File: config.mk
export PLATFORM = ihp-sg13g2
export DESIGN_NAME = wb_arbiter
export DESIGN_NICKNAME = d
export VERILOG_FILES = /design/src/rtl/wb_arbiter.sv
export SDC_FILE = /design/constraint.sdc
export NUM_CORES = 1
export LEC_CHECK = 0
export ABC_AREA = 1
export CORE_ASPECT_RATIO = 0.6
export CORE_MARGIN = 24
export CORE_UTILIZATION = 59
export DETAILED_ROUTE_END_ITERATION = 12
export DONT_BUFFER_PORTS = 1
export PLACE_DENSITY = 0.76
export SLEW_MARGIN = 20
export SYNTH_ARGS = -nofsm -noshare
export SYNTH_HDL_FRONTEND = slang
export SYNTH_SLANG_ARGS = --single-unit
File: constraint.sdc
create_clock -name clk -period 3.1 [get_ports clk]
set_input_delay 0.465 -clock clk [delete_from_list [all_inputs] [get_ports clk]]
set_output_delay 0.465 -clock clk [all_outputs]
set_load 0.005 [all_outputs]
File: src/rtl/wb_arbiter.sv
// -----------------------------------------------------------------------------
// wb_arbiter
//   Merges the per-pipe execute result streams onto one registered writeback
//   channel. Pipes are served round-robin starting at grant_ptr. A squash
//   discards every result younger than the squashing instruction, both those
//   still waiting at the pipe inputs and the one held in the output register.
//   Age is always measured relative to head_seq_num, so sequence-number
//   wrap-around needs no wide compares.
//
// Ports
//   clk, rst          clock, asynchronous active-high reset
//   ex_val / ex_rdy   per-pipe result handshake
//   ex_seq_num, ex_pc, ex_waddr, ex_wdata, ex_wen
//                     packed per-pipe result fields (pipe i at slice i)
//   head_seq_num      oldest uncommitted sequence number (age reference)
//   squash_val/_seq   squash notification and squashing sequence number
//   wb_val / wb_rdy   output entry handshake
//   wb_seq_num, wb_pc, wb_waddr, wb_wdata, wb_wen
//                     output entry fields
//   grant_ptr         current round-robin priority pointer
// -----------------------------------------------------------------------------
module wb_arbiter #(
  parameter int p_num_pipes      = 4,
  parameter int p_seq_num_bits   = 5,
  parameter int p_phys_addr_bits = 6
) (
  input  logic                                   clk,
  input  logic                                   rst,
  input  logic [p_num_pipes-1:0]                 ex_val,
  output logic [p_num_pipes-1:0]                 ex_rdy,
  input  logic [p_num_pipes*p_seq_num_bits-1:0]  ex_seq_num,
  input  logic [p_num_pipes*32-1:0]              ex_pc,
  input  logic [p_num_pipes*p_phys_addr_bits-1:0] ex_waddr,
  input  logic [p_num_pipes*32-1:0]              ex_wdata,
  input  logic [p_num_pipes-1:0]                 ex_wen,
  input  logic [p_seq_num_bits-1:0]              head_seq_num,
  input  logic                                   squash_val,
  input  logic [p_seq_num_bits-1:0]              squash_seq_num,
  output logic                                   wb_val,
  input  logic                                   wb_rdy,
  output logic [p_seq_num_bits-1:0]              wb_seq_num,
  output logic [31:0]                            wb_pc,
  output logic [p_phys_addr_bits-1:0]            wb_waddr,
  output logic [31:0]                            wb_wdata,
  output logic                                   wb_wen,
  output logic [$clog2(p_num_pipes)-1:0]         grant_ptr
);

  localparam int lp_ptr_w = $clog2(p_num_pipes);

  // Head-relative age; the subtraction wraps naturally at the field width.
  function automatic logic [p_seq_num_bits-1:0] age_of(
    input logic [p_seq_num_bits-1:0] x,
    input logic [p_seq_num_bits-1:0] head
  );
    return x - head;
  endfunction

  // Unpacked views of the per-pipe fields.
  logic [p_seq_num_bits-1:0]   seq_a   [p_num_pipes];
  logic [31:0]                 pc_a    [p_num_pipes];
  logic [p_phys_addr_bits-1:0] waddr_a [p_num_pipes];
  logic [31:0]                 wdata_a [p_num_pipes];

  always_comb begin
    for (int i = 0; i < p_num_pipes; i++) begin
      seq_a[i]   = ex_seq_num[i*p_seq_num_bits +: p_seq_num_bits];
      pc_a[i]    = ex_pc[i*32 +: 32];
      waddr_a[i] = ex_waddr[i*p_phys_addr_bits +: p_phys_addr_bits];
      wdata_a[i] = ex_wdata[i*32 +: 32];
    end
  end

  logic [p_seq_num_bits-1:0] squash_age;
  logic [p_num_pipes-1:0]    doomed;
  logic [p_num_pipes-1:0]    cand;
  logic                      kill_held;
  logic                      can_load;

  // Equal age is the squashing instruction itself, which survives.
  always_comb begin
    squash_age = age_of(squash_seq_num, head_seq_num);
    for (int i = 0; i < p_num_pipes; i++) begin
      doomed[i] = squash_val & ex_val[i] &
                  (age_of(seq_a[i], head_seq_num) > squash_age);
    end
    cand      = ex_val & ~doomed;
    kill_held = squash_val & wb_val &
                (age_of(wb_seq_num, head_seq_num) > squash_age);
    can_load  = ~wb_val | wb_rdy | kill_held;
  end

  logic                win_found;
  logic [lp_ptr_w-1:0] win_idx;
  logic [lp_ptr_w-1:0] grant_ptr_nxt;
  logic                load;
  logic [p_num_pipes-1:0] grant_vec;

  // Rotating search starting at grant_ptr; the first candidate hit wins.
  // NOTE: every always_comb output gets a default before any conditional
  // assignment so no path leaves it unassigned and no latch is inferred.
  always_comb begin
    int idx;
    win_found = 1'b0;
    win_idx   = '0;
    for (int k = 0; k < p_num_pipes; k++) begin
      idx = int'(grant_ptr) + k;
      if (idx >= p_num_pipes) idx = idx - p_num_pipes;
      if (!win_found && cand[idx]) begin
        win_found = 1'b1;
        win_idx   = lp_ptr_w'(idx);
      end
    end
    grant_ptr_nxt = (int'(win_idx) == p_num_pipes - 1) ? '0 : win_idx + 1'b1;
    load          = win_found & can_load;
    for (int i = 0; i < p_num_pipes; i++) begin
      grant_vec[i] = load && (int'(win_idx) == i);
    end
  end

  // Doomed pipes are always drained so a squashed result never stalls a pipe.
  assign ex_rdy = rst ? '0 : (doomed | grant_vec);

  // NOTE: sequential state uses non-blocking assignments so every register
  // samples pre-edge values regardless of statement order.
  always_ff @(posedge clk or posedge rst) begin
    if (rst) begin
      wb_val     <= 1'b0;
      wb_seq_num <= '0;
      wb_pc      <= '0;
      wb_waddr   <= '0;
      wb_wdata   <= '0;
      wb_wen     <= 1'b0;
      grant_ptr  <= '0;
    end else if (load) begin
      wb_val     <= 1'b1;
      wb_seq_num <= seq_a[win_idx];
      wb_pc      <= pc_a[win_idx];
      wb_waddr   <= waddr_a[win_idx];
      wb_wdata   <= wdata_a[win_idx];
      wb_wen     <= ex_wen[win_idx];
      grant_ptr  <= grant_ptr_nxt;
    end else if ((wb_val && wb_rdy) || kill_held) begin
      // A killed entry is dropped whether or not wb_rdy is asserted.
      wb_val <= 1'b0;
    end
  end

endmodule

==> results of run 1 <==
critical path, cell delays in order:
cell	delay [ps]
nand2b_1	80
buf_1	140
nand2b_1	100
nand2_1	110
inv_2	70
nand2_1	60
nand2_1	40
nand2_1	50
nand2_1	50
nand2_1	50
nand2_1	40
nand2_1	60
nand2_2	50
nand3_1	110
nand3_1	90
nand2_2	90
a21oi_2	80
nand3_1	200
buf_1	130
nor2_2	130
nand2_1	100
a21oi_1	180
final cells by class:
class | count | share of cell area, %
Clock buffer | 17 | 5.34
Clock inverter | 1 | 0.0388
Inverter | 24 | 1.05
Multi-Input combinational cell | 912 | 58.7
Sequential cell | 79 | 27.6
Timing Repair Buffer | 137 | 7.36
sequential cells by signal, summed over array words and instances, names as in the netlist:
signal and flops:
wb_wdata 32, wb_val 1, wb_pc 32, wb_waddr 6, grant_ptr 2, wb_seq_num 5
wb_wen 1
per-layer routing:
metal / vias up / share of wire [%]
Metal1: 3776 / -
Metal2: 3327 / 49
Metal3: 220 / 48
Metal4: 2 / 2.7
Metal5: - / 0.0074
worst paths after layout:
check | startpoint | endpoint | depth (start not counted)
setup / recovery | squash_seq_num[0] | ex_rdy[0] | 22
hold / removal | wb_pc[15]$_DFFE_PP0P_ | wb_pc[15]$_DFFE_PP0P_ | 2
setup reg to reg | wb_seq_num[1]$_DFFE_PP0P_ | wb_pc[28]$_DFFE_PP0P_ | 19
hold reg to reg | wb_pc[15]$_DFFE_PP0P_ | wb_pc[15]$_DFFE_PP0P_ | 2
max in group asynchronous | rst | wb_wdata[19]$_DFFE_PP0P_ | 4
min in group asynchronous | rst | wb_pc[20]$_DFFE_PP0P_ | 1
stage by stage:
| stage | util (%) | hold WS [ps] | setup slack (ps) | setup TNS (ps) | instances |
|---|---|---|---|---|---|
| after CTS | 63.1 | 310 | 73.4 | 0 | 1162 |
| after global routing | 63.4 | 328 | -32.0 | -32.0 | 1170 |
| after global placement | 59.7 | 316 | 111 | 0 | 1144 |
| after floorplan | - | 289 | 465 | 0 | 1093 |
| final | 63.4 | 327 | 160 | 0 | 1170 |
| after detailed placement | 59.7 | 321 | 5.00 | 0 | 1144 |
layout by cell type (no fill, tap or decap), drive strengths merged:
master	n
a21oi	69
buf	154
and2	1
nand3b	1
dfrbpq	79
nand2b	43
nand2	194
inv	25
xnor2	37
xor2	13
nor2b	128
o21ai	9
nor2	158
nand4	5
nand3	254
Yosys cell counts, types with 5 or more instances:
library cell | number | share of area, %
nand4_1 | 5 | 0.40
nand2_2 | 25 | 2.0
buf_1 | 14 | 0.75
nand2b_1 | 43 | 2.9
dfrbpq_1 | 79 | 29
xnor2_1 | 37 | 4.0
nand3_1 | 254 | 17
a21oi_1 | 57 | 3.8
buf_8 | 25 | 4.4
a21oi_2 | 12 | 1.3
inv_1 | 19 | 0.76
nor2b_2 | 28 | 2.6
xor2_1 | 13 | 1.4
nor2b_1 | 100 | 6.7
buf_4 | 14 | 1.5
nor2_2 | 16 | 1.3
nand2_1 | 169 | 9.1
nor2_1 | 142 | 7.6
buf_2 | 21 | 1.4
o21ai_1 | 9 | 0.60
cell families (layout without fill, tap and decap cells):
kind of cell	count (synthesis)	count (layout)	share of synthesized area [%]
simple gates	784	784	49.8
buf+inv	102	179	10.5
flops	79	79	28.6
compound gates	78	78	5.72
xor+xnor	50	50	5.37
timing repair:
| action | in CTS | in global routing |
|---|---|---|
| setup buffers | 0 | 8 |
| gates resized for setup | 0 | 2 |
| endpoints found under the setup margin | 0 | 7 |
==> results.md, run 1 <==
* Min Tclk post-route at 2940 ps
* First-pass GRT wire length at 56,600 µm
* Routed via count at ~7,300
* # Taps at 0
* CP max FO at 6
* Cts hold-fix bufs at 0
* Drt total wl at about 40,000 µm
* Critical Path RT at between 2000 and 3000 ps
* GRT busiest layer: Metal2
* CTS tree: done
* Critical Path Sink Type: output port
* Chip height at ~170 µm
* Endpoints failing setup at 0
* Failing checks: max-fanout violations
* Die footprint at 40,200 µm²
* Mean routed wirelength per cell at between 30 and 40 µm
* Cts bufs inserted at 17
* Clock tree buffer depth at 2
* Mapped Area at between 10,000 and 15,000 µm²
* Synth Warn # at 1
* Fill cell count at around 1,300
* Clock-pin slew on the worst setup and hold paths at about 30 ps
* Part of the Yosys area used for sequential elements at 28.6%
* Storage cell area at 3870 µm²
* Share of post-route cells with drive strength above 1 at 10.1%
* Fin crit share at between 90% and 100%
* Predominant post-synthesis flop cell: dfrbpq_1
* Flop and latch count out of synthesis at approximately 80
* Metal2 GRT Util at between 20% and 30%
* Syn nets at 1,415
* Area growth syn-to-layout at 3.89%
* Worst min path class: reg -> reg
* Largest net degree at the start of global routing at 19
* Vias/cell at about 6.3
* Max Slew Vio Count at 0
* Drt initial violations at roughly 450
* Area occupied by multi-input gates at approximately 8200 µm²
* CP arrival at about 2500 ps
* ANT cells at 0
* Vias in the first global route at around 7,500
* Kind of critical path: in -> out
* Reg2reg setup slack at just under 700 ps
* Yosys cell types at 25
* DP Area at around 13,000 µm²
* Post-DRT Antenna Nets at 0
* Worst setup SP type: input pin
* Metal2 Routed Length at 19,900 µm
* Status: finished with violations
* Metal4 GRT Util at 0%
* Port Buffers at 0
* Number of cell rows at 30
* Hold Violations, Final at 0
* Die X at ~240 µm
* GRT Overall Usage at about an eighth
* Max frequency at approximately 340 MHz
* Maxcap violations at 0
* GPL Wtd Cong at between 0.6 and 0.7
* Least-Margin Pin Slew at around 430 ps
* Routed wl Metal3 at about 19,000 µm
* CORE AREA at ~22,000 µm²
* Fin nets at around 1,500
* Metal4 wire length at ~1100 µm
* Starting Density at 61.0%
* Clk sink count at approximately 80
* Post-DP HPWL at 35,100 µm
* Total I/O pin count at roughly 410
* Grt ovf at 0
* Synthesized area per cell at ~12 µm²
* Worst Skew at around 6.3 ps
* # DRC at 0
* DRT Pass-1 Iters at 4
* H-Tree Depth at 4
* Pins over their fanout limit at 1
* Slew HR at 82.9%
* Global Route Metal3 Usage at 22.4%
* Final instance area at ~14,000 µm²
* Antenna violations before repair at 0
* Root buffer cell: buf_8
* Synth Instances at roughly 1,100
* Clock latency on the worst-skew pair at between 200 and 300 ps
Power of run 1 is not shown: default switching activity piles up to over one toggle a cycle in this logic, so the estimate is an artifact.
==> run 2: changes to the inputs <==
--- a/config.mk
+++ b/config.mk
@@ -12,6 +12,7 @@
 export DETAILED_ROUTE_END_ITERATION = 12
 export DONT_BUFFER_PORTS = 1
 export PLACE_DENSITY = 0.76
+export SETUP_SLACK_MARGIN = 0.2
 export SLEW_MARGIN = 20
 export SYNTH_ARGS = -nofsm -noshare
 export SYNTH_HDL_FRONTEND = slang
==> run 2 against run 1 <==
Against the previous run:
- the flow still finishes with violations (max-fanout violations)
- final cell count grew 1.1%
- critical path type unchanged
- global-route usage is essentially flat
- sequential cell count is the same
==> results.md, run 2 (same netlist as run 1, synthesis figures left out) <==
* Status: finished with violations
* Failing checks: max-fanout violations
* Biggest registers after layout: wb_pc x32, wb_wdata x32, wb_waddr x6
* GPL Wtd Cong at between 0.6 and 0.7
* Most frequent cells in the layout: 254 x nand3_1, 166 x nand2_1, 140 x nor2_1
* Max Slew Vio Count at 0
* Cts bufs inserted at 17
* # DRC at 0
* GRT Overall Usage at between 10% and 20%
* Min-delay src: wb_pc[16]$_DFFE_PP0P_
* Worst min path class: reg -> reg
* ANT cells at 0
* Area growth syn-to-layout at 5.05%
* Reg-to-Reg End: wb_wdata[29]$_DFFE_PP0P_
* Max frequency at 351 MHz
* Share of post-route cells with drive strength above 1 at roughly an eighth
* # Taps at 0
* Clock-pin slew on the worst setup and hold paths at around 30 ps
* Post-DP HPWL at 35,100 µm
* Drt total wl at a little over 40,000 µm
* CORE AREA at 22,200 µm²
* Endpoints failing setup at 0
* Cts hold-fix bufs at 0
* Critical Path Sink Type: output port
* Kind of critical path: in -> out
* Clock tree buffer depth at 2
* Routed via count at approximately 7,500
* Fin crit share at approximately 92%
* Die X at about 240 µm
* H-Tree Depth at 4
* Critical Path RT at roughly 2600 ps
* Clk sink count at 79
* Mean routed wirelength per cell at ~34 µm
* Chip height at 165 µm
* Reg2reg setup slack at ~700 ps
* Maxcap violations at 0
* R2R Path Start: wb_seq_num[1]$_DFFE_PP0P_
* R2R depth at 19
* Hold Violations, Final at 0
* Root buffer cell: buf_8
* Hold path cells at 2
* Most common cell after layout, fill and taps aside: nand3_1
* Grt ovf at 0
* Fill cell count at around 1,200
* Port Buffers at 0
* Worst setup SP type: input pin
* Hold endpoint: wb_pc[16]$_DFFE_PP0P_
* Area occupied by multi-input gates at between 8000 and 9000 µm²
* Min Tclk post-route at around 2800 ps
* First-pass GRT wire length at about 57,000 µm
* Antenna violations before repair at 0
* DRT Pass-1 Iters at 5
* Vias/cell at around 6.3
* Setup_tns at 0 ps
* Slew HR at between 80% and 90%
* Vias in the first global route at roughly 7,500
* Clock latency on the worst-skew pair at roughly 290 ps
* Pins over their fanout limit at 1
* Post-DRT Antenna Nets at 0
* Drt initial violations at 510
* Fin nets at roughly 1,500
* Worst Skew at between 4 and 5 ps
* Total I/O pin count at a little over 400
* CTS tree: done
* Storage cell area at just under 4000 µm²
* CP max FO at 6
* Die footprint at around 40,000 µm²
* Largest net degree at the start of global routing at 19
* Number of cell rows at 30
* Starting Density at just over 60%
* RSZ-0062 raised after global routing: true
* CP arrival at between 2000 and 2500 ps
* Least-Margin Pin Slew at 434 ps
[run 2: changes by cell type in the layout (fill, tap and decap cells not counted), sizes merged]
cell / before / now
buf: 154 / 167
[run 2: layer usage]
layer	wire length (µm)	up-vias	track usage [%]
Metal5	45	-	0
Metal4	1300	10	0
Metal3	19200	262	22.4
Metal2	19900	3386	29.1
Metal1	-	3806	-
[run 2: how the worst max path moves through the flow]
stage                               end  slack (ps)         startpoint
5_1_grt                       ex_rdy[2]         140  squash_seq_num[0]
3_5_place_dp   wb_wdata[28]$_DFFE_PP0P_           5  squash_seq_num[0]
4_1_cts                       ex_rdy[0]         220  squash_seq_num[0]
6_report                      ex_rdy[2]         250  squash_seq_num[0]
3_3_place_gp   wb_wdata[28]$_DFFE_PP0P_         110  squash_seq_num[0]
2_1_floorplan                 ex_rdy[0]         460  squash_seq_num[0]
[run 2: through the flow]
step / instance area, µm² / hold WS (ps) / setup WS (ps) / util [%] / std cells
2_1_floorplan: 13500 / 289 / 465 / - / 1093
3_3_place_gp: 13200 / 316 / 111 / 59.7 / 1144
3_5_place_dp: 13200 / 321 / 5.00 / 59.7 / 1144
4_1_cts: 14000 / 310 / 222 / 63.2 / 1165
5_1_grt: 14200 / 329 / 141 / 64.1 / 1183
6_report: 14200 / 327 / 254 / 64.1 / 1183
[run 2: layout make-up]
| cell class | instances | share of cell area [%] |
|---|---|---|
| Clock buffer | 17 | 5.28 |
| Clock inverter | 1 | 0.0383 |
| Inverter | 24 | 1.03 |
| Multi-Input combinational cell | 912 | 58.3 |
| Sequential cell | 79 | 27.3 |
| Timing Repair Buffer | 150 | 8.10 |
[run 2: timing repair]
item / 4_1_cts / 5_1_grt
gates resized for setup: 0 / 20
setup endpoints to repair: 2 / 66
pin swaps: 1 / 13
setup buffers: 3 / 18
endpoints found under the hold margin: 0 / 0
[run 2: critical path: stages]
cell	delay, ps
nand2b_1	110
a21oi_2	140
xor2_1	210
buf_2	130
nand2b_1	50
nand2_1	50
nand2_1	50
nand2_1	40
nand2_1	60
nand2_2	60
nand3_1	120
nand3_1	120
nand2_1	90
nand2_1	70
nand3_1	100
nand2_2	50
buf_2	130
nand3_1	210
a21oi_2	130
Power of run 2 is left out for the same reason.
==> run 3: changes to the inputs <==
--- a/config.mk
+++ b/config.mk
@@ -8,10 +8,10 @@
 export ABC_AREA = 1
 export CORE_ASPECT_RATIO = 0.6
 export CORE_MARGIN = 24
-export CORE_UTILIZATION = 59
+export CORE_UTILIZATION = 55
 export DETAILED_ROUTE_END_ITERATION = 12
 export DONT_BUFFER_PORTS = 1
-export PLACE_DENSITY = 0.76
+export PLACE_DENSITY = 0.71
 export SETUP_SLACK_MARGIN = 0.2
 export SLEW_MARGIN = 20
 export SYNTH_ARGS = -nofsm -noshare
==> run 3 against run 2 <==
Against the previous run:
- the flow still finishes with violations (max-fanout violations)
- register-to-register slack lost 190 ps
- routed wire length grew 2.5%
- sequential share of layout area shrank 0.29 points
- clock skew shrank 0.73 ps
- largest cell class unchanged
- worst setup slack gained 20 ps
- via count grew 1.4%
- first-iteration DRC count shrank 11%
- global-route usage shrank 0.47 points
- highest routed layer unchanged
- final area grew 1.1%
==> results.md, run 3 (same netlist as run 1, synthesis figures left out) <==
* Status: finished with violations
* Failing checks: max-fanout violations
* Post-DRT Antenna Nets at 0
* Number of cell rows at 31
* Fill cell count at between 1,000 and 1,500
* Kind of critical path: in -> out
* GRT Overall Usage at between 10 and 15%
* Biggest registers after layout: wb_pc x32, wb_wdata x32, wb_waddr x6
* CTS tree: done
* H-Tree Depth at 4
* Metal4 GRT Util at less than 1%
* Die X at between 200 and 300 µm
* Mean routed wirelength per cell at roughly 35 µm
* Drt total wl at approximately 41,000 µm
* Clock tree buffer depth at 2
* Max frequency at roughly 350 MHz
* Hold Violations, Final at 0
* Critical Path RT at about 2600 ps
* CP max FO at 5
* Metal2 GRT Util at between 20 and 30%
* Worst setup SP type: input pin
* Slew HR at between 80 and 90%
* Cts bufs inserted at 17
* Top cell by count, worst path: nand2_2
* Min Tclk post-route at 2830 ps
* Chip height at 169 µm
* Share of post-route cells with drive strength above 1 at between 10% and 20%
* First-pass GRT wire length at approximately 58,000 µm
* Area growth syn-to-layout at 6.17%
* Global Route Metal3 Usage at a little over a fifth
* Fin nets at between 1,500 and 2,000
* Drt initial violations at roughly 450
* Endpoints failing setup at 0
* ANT cells at 0
* Crit-path max cell delay at approximately 220 ps
* Critical Path Sink Type: output port
* # Taps at 0
* CP arrival at about 2400 ps
* Worst Skew at approximately 4 ps
* Fin crit share at slightly above 90%
* Die footprint at around 42,000 µm²
* Least-Margin Pin Slew at between 300 and 400 ps
* GPL Wtd Cong at 0.636
* Setup_tns at 0 ps
* Cts hold-fix bufs at 0
* Starting Density at a little under three fifths
* Vias in the first global route at between 7,000 and 8,000
* Clock-pin slew on the worst setup and hold paths at approximately 30 ps
* RSZ-0062 raised after global routing: true
* Port Buffers at 0
* Post-DP HPWL at roughly 36,000 µm
* Storage cell area at 3870 µm²
* Area occupied by multi-input gates at 8310 µm²
* Vias/cell at roughly 6.3
* Antenna violations before repair at 0
* Largest net degree at the start of global routing at 19
* Clk sink count at 79
* GRT busiest layer: Metal2
* # DRC at 0
* Routed via count at ~7,600
* Total I/O pin count at roughly 410
* Clock latency on the worst-skew pair at about 290 ps
* Worst min path class: reg -> reg
* Most frequent cells in the layout: 254 x nand3_1, 159 x nand2_1, 139 x nor2_1
* DRT Pass-1 Iters at 4
* Root buffer cell: buf_8
* Critical Path Slowest Stage Cell: xor2_1
* Grt ovf at 0
* Most common cell after layout, fill and taps aside: nand3_1
* Maxcap violations at 0
* Pins over their fanout limit at 1
* Max Slew Vio Count at 0
* CORE AREA at approximately 24,000 µm²
* Worst-path cell chain: nand2b_2, a21oi_2, nand2_2, nand2_2, xor2_1, buf_1, nand2b_1, nand2_2, nand2_2, nand2_2, nand3_1, nand2_2, nor2_1, a21oi_2, nand3_1, buf_2, nor2_2, nand2_2, a21oi_2
## run 3: changes by cell type in the layout (fill, tap and decap cells not counted)
cell / change
nand2_2: +7
nor2_1: -1
buf_1: +11
buf_4: +5
nand2_1: -7
buf_8: +2
buf_2: -9
nand2b_1: -1
nor2_2: +1
nand2b_2: +1
## run 3: worst max-delay path: cells and delay by family
family                    cells  cell delay, ps
buffers and inverters         2             260
xor gates and xnor gates      1             220
AOI/OAI and AO/OA             3             320
and+or+nand+nor              13            1100
## run 3: worst paths after layout
path / start / endpoint / slack, ps / depth (start not counted)
setup / recovery: squash_seq_num[0] / ex_rdy[0] / 270 / 19
hold / removal: wb_wdata[4]$_DFFE_PP0P_ / wb_wdata[4]$_DFFE_PP0P_ / 320 / 2
setup reg to reg: wb_seq_num[1]$_DFFE_PP0P_ / wb_wdata[8]$_DFFE_PP0P_ / 530 / 20
hold reg to reg: wb_wdata[4]$_DFFE_PP0P_ / wb_wdata[4]$_DFFE_PP0P_ / 320 / 2
max in group asynchronous: rst / wb_wdata[23]$_DFFE_PP0P_ / 1850 / 4
min in group asynchronous: rst / wb_pc[2]$_DFFE_PP0P_ / 500 / 1
## run 3: timing repair
item                                    in CTS  in global routing
gates resized for setup                      1                 30
setup buffers                                1                 28
endpoints found under the setup margin       2                 65
pin swaps                                    2                 28
## run 3: per-layer routing
metal | up-vias | part of all wire, % | routed length (µm)
Metal1 | 3819 | - | -
Metal3 | 249 | 47 | 19600
Metal4 | 7 | 3.7 | 1550
Metal5 | - | 0.084 | 35
Metal2 | 3492 | 49 | 20300
## run 3: area by class of cell
| class | count | area share (%) |
|---|---|---|
| Clock buffer | 17 | 5.22 |
| Clock inverter | 1 | 0.0379 |
| Inverter | 24 | 1.02 |
| Multi-Input combinational cell | 912 | 57.9 |
| Sequential cell | 79 | 27.0 |
| Timing Repair Buffer | 159 | 8.84 |
## run 3: metrics by stage
stage                     utilization, %  setup slack [ps]  instance area (µm²)  hold WS (ps)  std cells
final                               60.6               273                14400           319       1192
after floorplan                        -               465                13500           289       1093
after CTS                           59.3               202                14000           311       1164
after detailed placement            56.1              40.8                13300           320       1145
after global placement              56.0               116                13300           309       1144
after global routing                60.6               124                14400           328       1192
Power of run 3 is left out for the same reason.
